$ cat src/rtl/pll_freq_lock_mon.sv
// Reference-clock frequency monitor with hysteretic lock detection.
// The asynchronous reference is synchronised, edge-detected and divided by
// 2^REF_DIV_LOG2 to form a measurement gate. The number of system clocks per
// gate is compared against a runtime nominal/tolerance window. The result
// drives a lock state machine and fast/slow correction hints.
`timescale 1ns/1ps

module pll_freq_lock_mon #(
  parameter int REF_DIV_LOG2 = 13,
  parameter int CNT_W        = 21,
  parameter int LOCK_CNT     = 4,
  parameter int UNLOCK_CNT   = 2,
  parameter int SYNC_STAGES  = 3
) (
  input  logic             clk_i,
  input  logic             rstn_i,
  input  logic             ref_i,
  input  logic             cfg_en_i,
  input  logic [CNT_W-1:0] nominal_i,
  input  logic [CNT_W-1:0] tol_i,
  output logic [CNT_W-1:0] meas_o,
  output logic [CNT_W:0]   err_o,
  output logic             meas_valid_o,
  output logic             timeout_o,
  output logic             in_window_o,
  output logic             fast_o,
  output logic             slow_o,
  output logic             lock_o,
  output logic             ok_o
);

  // Signed comparison width: one extra bit so nominal+tol never wraps and
  // one sign bit so nominal-tol may go negative.
  localparam int SW = CNT_W + 2;

  localparam logic [REF_DIV_LOG2-1:0] EDGE_ONE  = REF_DIV_LOG2'(1);
  localparam logic [REF_DIV_LOG2-1:0] EDGE_LAST = '1;
  localparam logic [CNT_W-1:0]        CNT_ONE   = CNT_W'(1);
  localparam logic [CNT_W-1:0]        CNT_MAX   = '1;
  localparam logic [3:0]              LOCK_LAST   = 4'(LOCK_CNT - 1);
  localparam logic [3:0]              UNLOCK_LAST = 4'(UNLOCK_CNT - 1);
  localparam logic [3:0]              CNT4_ONE    = 4'(1);

  typedef enum logic [1:0] {
    DISABLED = 2'd0,
    ARM      = 2'd1,
    UNLOCKED = 2'd2,
    LOCKED   = 2'd3
  } state_t;

  state_t                  state;
  logic [SYNC_STAGES-1:0]  ref_sync;
  logic                    ref_last;
  logic                    edge_stb;
  logic [REF_DIV_LOG2-1:0] edge_cnt;
  logic [CNT_W-1:0]        meas_cnt;
  logic [3:0]              good_cnt;
  logic [3:0]              bad_cnt;

  logic                    boundary;
  logic                    saturated;
  logic signed [SW-1:0]    meas_s;
  logic signed [SW-1:0]    nom_s;
  logic signed [SW-1:0]    tol_s;
  logic signed [SW-1:0]    lo_lim;
  logic signed [SW-1:0]    hi_lim;
  logic [CNT_W:0]          err_calc;
  logic                    cmp_fast;
  logic                    cmp_slow;
  logic                    cmp_in;

  // Reference synchroniser chain followed by a registered rising-edge strobe.
  always_ff @(posedge clk_i or negedge rstn_i) begin
    if (!rstn_i) begin
      ref_sync <= '0;
      ref_last <= 1'b0;
      edge_stb <= 1'b0;
    end else begin
      ref_sync <= {ref_sync[SYNC_STAGES-2:0], ref_i};
      ref_last <= ref_sync[SYNC_STAGES-1];
      edge_stb <= ref_sync[SYNC_STAGES-1] & ~ref_last;
    end
  end

  // Gate boundary, saturation and window comparison of the running count.
  always_comb begin
    boundary  = edge_stb && (edge_cnt == EDGE_LAST);
    saturated = (meas_cnt == CNT_MAX);
    meas_s    = $signed({2'b00, meas_cnt});
    nom_s     = $signed({2'b00, nominal_i});
    tol_s     = $signed({2'b00, tol_i});
    lo_lim    = nom_s - tol_s;
    hi_lim    = nom_s + tol_s;
    // The difference always fits CNT_W+1 signed bits, so modular
    // subtraction yields the exact two's complement error.
    err_calc  = {1'b0, meas_cnt} - {1'b0, nominal_i};
    cmp_fast  = (meas_s < lo_lim);
    cmp_slow  = (meas_s > hi_lim);
    cmp_in    = ~cmp_fast & ~cmp_slow;
  end

  // Lock state machine together with the gate counters and result registers.
  always_ff @(posedge clk_i or negedge rstn_i) begin
    if (!rstn_i) begin
      state        <= DISABLED;
      edge_cnt     <= '0;
      meas_cnt     <= '0;
      good_cnt     <= '0;
      bad_cnt      <= '0;
      meas_o       <= '0;
      err_o        <= '0;
      meas_valid_o <= 1'b0;
      timeout_o    <= 1'b0;
      in_window_o  <= 1'b0;
      fast_o       <= 1'b0;
      slow_o       <= 1'b0;
      lock_o       <= 1'b0;
    end else if (!cfg_en_i) begin
      // Disable overrides everything, including a coincident boundary;
      // the last measurement and error are deliberately held.
      state        <= DISABLED;
      edge_cnt     <= '0;
      meas_cnt     <= '0;
      good_cnt     <= '0;
      bad_cnt      <= '0;
      meas_valid_o <= 1'b0;
      timeout_o    <= 1'b0;
      in_window_o  <= 1'b0;
      fast_o       <= 1'b0;
      slow_o       <= 1'b0;
      lock_o       <= 1'b0;
    end else begin
      meas_valid_o <= 1'b0;
      timeout_o    <= 1'b0;

      if (edge_stb) begin
        edge_cnt <= edge_cnt + EDGE_ONE;
      end
      if (boundary) begin
        meas_cnt <= CNT_ONE;
      end else if (!saturated) begin
        meas_cnt <= meas_cnt + CNT_ONE;
      end

      case (state)
        DISABLED: begin
          state <= ARM;
        end

        ARM: begin
          // The first boundary only opens a gate; saturation here is silent.
          if (boundary) begin
            state <= UNLOCKED;
          end
        end

        UNLOCKED, LOCKED: begin
          if (boundary) begin
            meas_o       <= meas_cnt;
            err_o        <= err_calc;
            in_window_o  <= cmp_in;
            fast_o       <= cmp_fast;
            slow_o       <= cmp_slow;
            meas_valid_o <= 1'b1;
            if (state == UNLOCKED) begin
              if (!cmp_in) begin
                good_cnt <= '0;
              end else if (good_cnt == LOCK_LAST) begin
                good_cnt <= '0;
                lock_o   <= 1'b1;
                state    <= LOCKED;
              end else begin
                good_cnt <= good_cnt + CNT4_ONE;
              end
            end else begin
              if (cmp_in) begin
                bad_cnt <= '0;
              end else if (bad_cnt == UNLOCK_LAST) begin
                bad_cnt <= '0;
                lock_o  <= 1'b0;
                state   <= UNLOCKED;
              end else begin
                bad_cnt <= bad_cnt + CNT4_ONE;
              end
            end
          end else if (saturated) begin
            // Reference lost: report a maximal slow result, drop lock at
            // once and re-arm from a clean edge count.
            meas_o       <= CNT_MAX;
            err_o        <= err_calc;
            in_window_o  <= 1'b0;
            fast_o       <= 1'b0;
            slow_o       <= 1'b1;
            lock_o       <= 1'b0;
            meas_valid_o <= 1'b1;
            timeout_o    <= 1'b1;
            edge_cnt     <= '0;
            meas_cnt     <= '0;
            good_cnt     <= '0;
            bad_cnt      <= '0;
            state        <= ARM;
          end
        end

        default: begin
          state <= DISABLED;
        end
      endcase
    end
  end

  // Healthy when locked, or when monitoring is intentionally switched off.
  assign ok_o = lock_o | ~cfg_en_i;

endmodule

$ cat config.mk
export PLATFORM = ihp-sg13g2
export DESIGN_NAME = pll_freq_lock_mon
export DESIGN_NICKNAME = d
export VERILOG_FILES = /design/src/rtl/pll_freq_lock_mon.sv
export SDC_FILE = /design/constraint.sdc
export NUM_CORES = 1
export LEC_CHECK = 0
export BUFFER_PORTS_ARGS = -buffer_cell sg13g2_buf_4
export CORE_ASPECT_RATIO = 0.9
export CORE_UTILIZATION = 35
export CTS_BUF_LIST = sg13g2_buf_16
export DETAILED_ROUTE_END_ITERATION = 16
export GPL_TIMING_DRIVEN = 0
export PLACE_DENSITY = 0.56
export SLEW_MARGIN = 20
export SYNTH_ARGS = -nofsm -noshare
export SYNTH_HDL_FRONTEND = slang
export SYNTH_SLANG_ARGS = --single-unit
$ cat constraint.sdc
create_clock -name clk_i -period 2.7 [get_ports clk_i]
set_clock_uncertainty 0.05 [all_clocks]
set_input_delay 0.27 -clock clk_i [delete_from_list [all_inputs] [get_ports clk_i]]
set_output_delay 0.27 -clock clk_i [all_outputs]
set_load 0.03 [all_outputs]
==> impl_metrics.env <==
export IMPL_outcome="complete, but fails checks"
export IMPL_violations="max-fanout violations, negative setup slack"
export IMPL_syn_area_um2=16900
export IMPL_wl_per_cell_um=27.9
export IMPL_clkSlewWorstSetupHoldPaths_ns=0.03
export IMPL_reg2reg_to="err_o[21]"
export IMPL_num_io_pins=96
export IMPL_swShare_pct=23.1
export IMPL_firstDrtPassIters=5
export IMPL_dieArea_um2=64900
export IMPL_internal_power_mw=3.23
export IMPL_n_antenna_cell=0
export IMPL_fin_tns_setup_ns=-5.69
export IMPL_place_area_um2=18600
export IMPL_critPathKind="in -> reg"
export IMPL_die_h_um=243
export IMPL_rrSetupSlack_ns=-0.24
export IMPL_power_frac_clock_pct=33.8
export IMPL_grt_start_max_net_pins=17
export IMPL_finalSetupViolCount=17
export IMPL_drc=0
export IMPL_fmax_mhz=315
export IMPL_p_per_area_nw_per_um2=196
export IMPL_synthTopCellsByArea="dfrbpq_1, xnor2_1, o21ai_1, nand2_1, nor2_1"
export IMPL_cap_violations=0
export IMPL_grt_pass1_wl_um=72100
export IMPL_critPathLaunchType="primary input"
export IMPL_setup_worst_path_end_class="flop"
export IMPL_wl_metal2_um=24300
export IMPL_rsz0062_at_grt="yes"
export IMPL_p_sw_mw=0.967
export IMPL_peakVddDrop_mv=2.93
export IMPL_num_rows=54
export IMPL_reg2reg_from="meas_cnt[1]"
export IMPL_cts_tree="built"
export IMPL_clk_latency_ns=0.22
export IMPL_wl_metal3_um=20500
export IMPL_clockRootBuffer="buf_16"
export IMPL_drt_total_wl_um=46500
export IMPL_whs_path_depth=1
export IMPL_wl_metal4_um=1640
export IMPL_layout_nets=1700
export IMPL_numCtsBuffers=17
export IMPL_drv_fanout=1
export IMPL_fin_ws_ns=-0.475
export IMPL_yosys_area_top_type_share_pct=28.4
export IMPL_seq_area_frac_synth_pct=28.4
export IMPL_worstMarginPinSlew_ns=0.331
export IMPL_hold_class="in -> reg"
export IMPL_overflow=0
export IMPL_period_needed_ns=3.17
export IMPL_crit_arrival_ns=3.21
export IMPL_initial_utilization_pct=35.8
export IMPL_grt_pass1_vias=10700
export IMPL_synth_cells=1346
export IMPL_finalMaxSlewViolations=0
export IMPL_drt_iter0_markers=648
export IMPL_antenna_left=0
export IMPL_hold_path_startpoint="ref_i"
export IMPL_placement_io_buffers=69
export IMPL_cts_max_path_buffers=2
export IMPL_relSlewSlack_pct=86.8
export IMPL_synth_cell_type_count=38
export IMPL_p_seq_share_pct=46.0
export IMPL_syn_mean_instance_area_um2=12.6
export IMPL_grtUsageTotal_pct=9.32
export IMPL_ys_top_cells_by_count="nand2_1, o21ai_1, nor2_1"
export IMPL_grt_antenna_before_repair=0
export IMPL_power_frac_comb_pct=20.1
export IMPL_dp_hpwl_um=35800
export IMPL_synth_ff_type="dfrbpq_1"
export IMPL_hold_viol_final=0
export IMPL_total_power_mw=4.19
export IMPL_synth_area_leader_cell="dfrbpq_1"
export IMPL_postLayoutCellArea_um2=21400
export IMPL_synth_seq_cells=98
export IMPL_h_tree_depth=4
export IMPL_reg2reg_depth=22
export IMPL_hold_buffers=0
export IMPL_fillers=2987
export IMPL_crit_fanout=8
export IMPL_leakage_nw=1720
export IMPL_synth_nets=1392
export IMPL_whs_endpoint="ref_sync[0]"
export IMPL_gp_congestion=0.496
export IMPL_routed_via_density=6.40
export IMPL_chipWidth_um=267
export IMPL_period_share_pct=118
export IMPL_drive_gt1_share_pct=15.5
export IMPL_area_delta_synth_final_pct=26.5
export IMPL_cts_sinks=98
export IMPL_nWellTaps=0
export IMPL_required_ns=2.74
export IMPL_fp_coreArea_um2=47200
export IMPL_yosysMostFrequentCell="nand2_1"
export IMPL_dr_total_vias=10700
export IMPL_ys_warn_count=1
[layer usage]
| metal | vias up | track usage (%) | share of wire (%) |
|---|---|---|---|
| Metal1 | 5380 | - | - |
| Metal2 | 4945 | 23.7 | 52 |
| Metal3 | 328 | 14.6 | 44 |
| Metal4 | 7 | 0.0676 | 3.5 |
| Metal5 | - | 0 | 0.14 |
[per-stage QoR]
stage	util (%)	hold WS, ns	setup WS (ns)	cells
3_5_place_dp	39.3	0.136	-1.36	1497
6_report	45.3	0.0903	-0.475	1666
5_1_grt	45.3	0.0652	-0.701	1666
2_1_floorplan	-	0.134	-0.123	1346
4_1_cts	44.9	0.0650	-0.456	1672
3_3_place_gp	38.1	0.135	-0.893	1415
[critical path, stage by stage]
cell	delay (ns)
buf_8	0.05
buf_1	0.14
or2_1	0.10
buf_1	0.11
nand4_1	0.24
nand3_1	0.12
a221oi_1	0.10
buf_4	0.12
a221oi_1	0.16
buf_2	0.12
nor4_2	0.06
or2_1	0.13
a221oi_1	0.23
and4_1	0.21
a21oi_2	0.06
o21ai_1	0.09
a221oi_1	0.12
o21ai_1	0.11
o21ai_1	0.11
or3_2	0.21
buf_8	0.09
buf_16	0.08
or3_1	0.13
o21ai_1	0.04
[worst max-delay path by stage]
| stage | depth (start not counted) | slack [ns] | from | to |
|---|---|---|---|---|
| 3_3_place_gp | 21 | -0.89 | nominal_i[2] | good_cnt[3] |
| 6_report | 24 | -0.47 | tol_i[6] | good_cnt[3] |
| 3_5_place_dp | 24 | -1.36 | nominal_i[5] | good_cnt[3] |
| 5_1_grt | 25 | -0.70 | nominal_i[0] | good_cnt[0] |
| 4_1_cts | 25 | -0.46 | nominal_i[0] | good_cnt[2] |
| 2_1_floorplan | 21 | -0.12 | nominal_i[5] | good_cnt[3] |
[flip-flops by register name, summed over array words and instances (netlist names)]
register / cells
bad_cnt: 4
edge_cnt: 13
edge_stb: 1
err_o: 22
fast_o: 1
good_cnt: 4
in_window_o: 1
lock_o: 1
meas_cnt: 21
meas_o: 21
meas_valid_o: 1
ref_last: 1
ref_sync: 3
slow_o: 1
state: 2
timeout_o: 1
[power groups by stage]
| stage | logic [mW] | registers (mW) | clock network, mW |
|---|---|---|---|
| after floorplan | 0.520 | 1.95 | 0 |
| after global placement | 0.689 | 1.95 | 0 |
| after detailed placement | 0.721 | 1.95 | 0 |
| after CTS | 0.822 | 1.93 | 1.44 |
| after global routing | 0.923 | 1.93 | 1.49 |
| final | 0.844 | 1.93 | 1.42 |
[layout make-up]
type	count	area (µm²)	area share, %
multi-input combinational	1045	10800	50.7
sequential	98	4810	22.5
timing repair buffer	298	3210	15.0
buffer	108	1190	5.57
clock buffer	17	771	3.61
inverter	86	486	2.27
clock inverter	14	76.2	0.356
[cell usage in the layout (no fill, tap or decap), types with 25 or more instances in the layout]
cell	instances
buf_16	28
a21oi_1	82
inv_1	94
buf_2	40
xnor2_1	81
o21ai_1	119
buf_4	88
dfrbpq_1	95
nand2b_1	32
nand2_1	141
xor2_1	26
a21o_1	33
nand3_1	53
nor3_1	49
buf_1	247
nor2_1	105
a221oi_1	39
nor2b_1	29
a22oi_1	58
or2_1	25
[what timing repair did]
item                                    in CTS  in global routing
endpoints found under the setup margin      88                 63
setup buffers                              155                 28
pin swaps                                   76                 49
gates resized for setup                    115                 38
cloned                                       0                  0
[cell families (layout without fill, tap and decap cells)]
family                    after synthesis  count (layout)  synth area share (%)
buffers and inverters                 203             523                  9.44
and+or+nand+nor                       586             586                  31.0
AOI/OAI and AO/OA                     346             346                  21.3
muxes                                   6               6                 0.644
xor gates and xnor gates              107             107                  9.19
DFF                                    98              98                  28.4
Power figures use the tool's default switching activity.
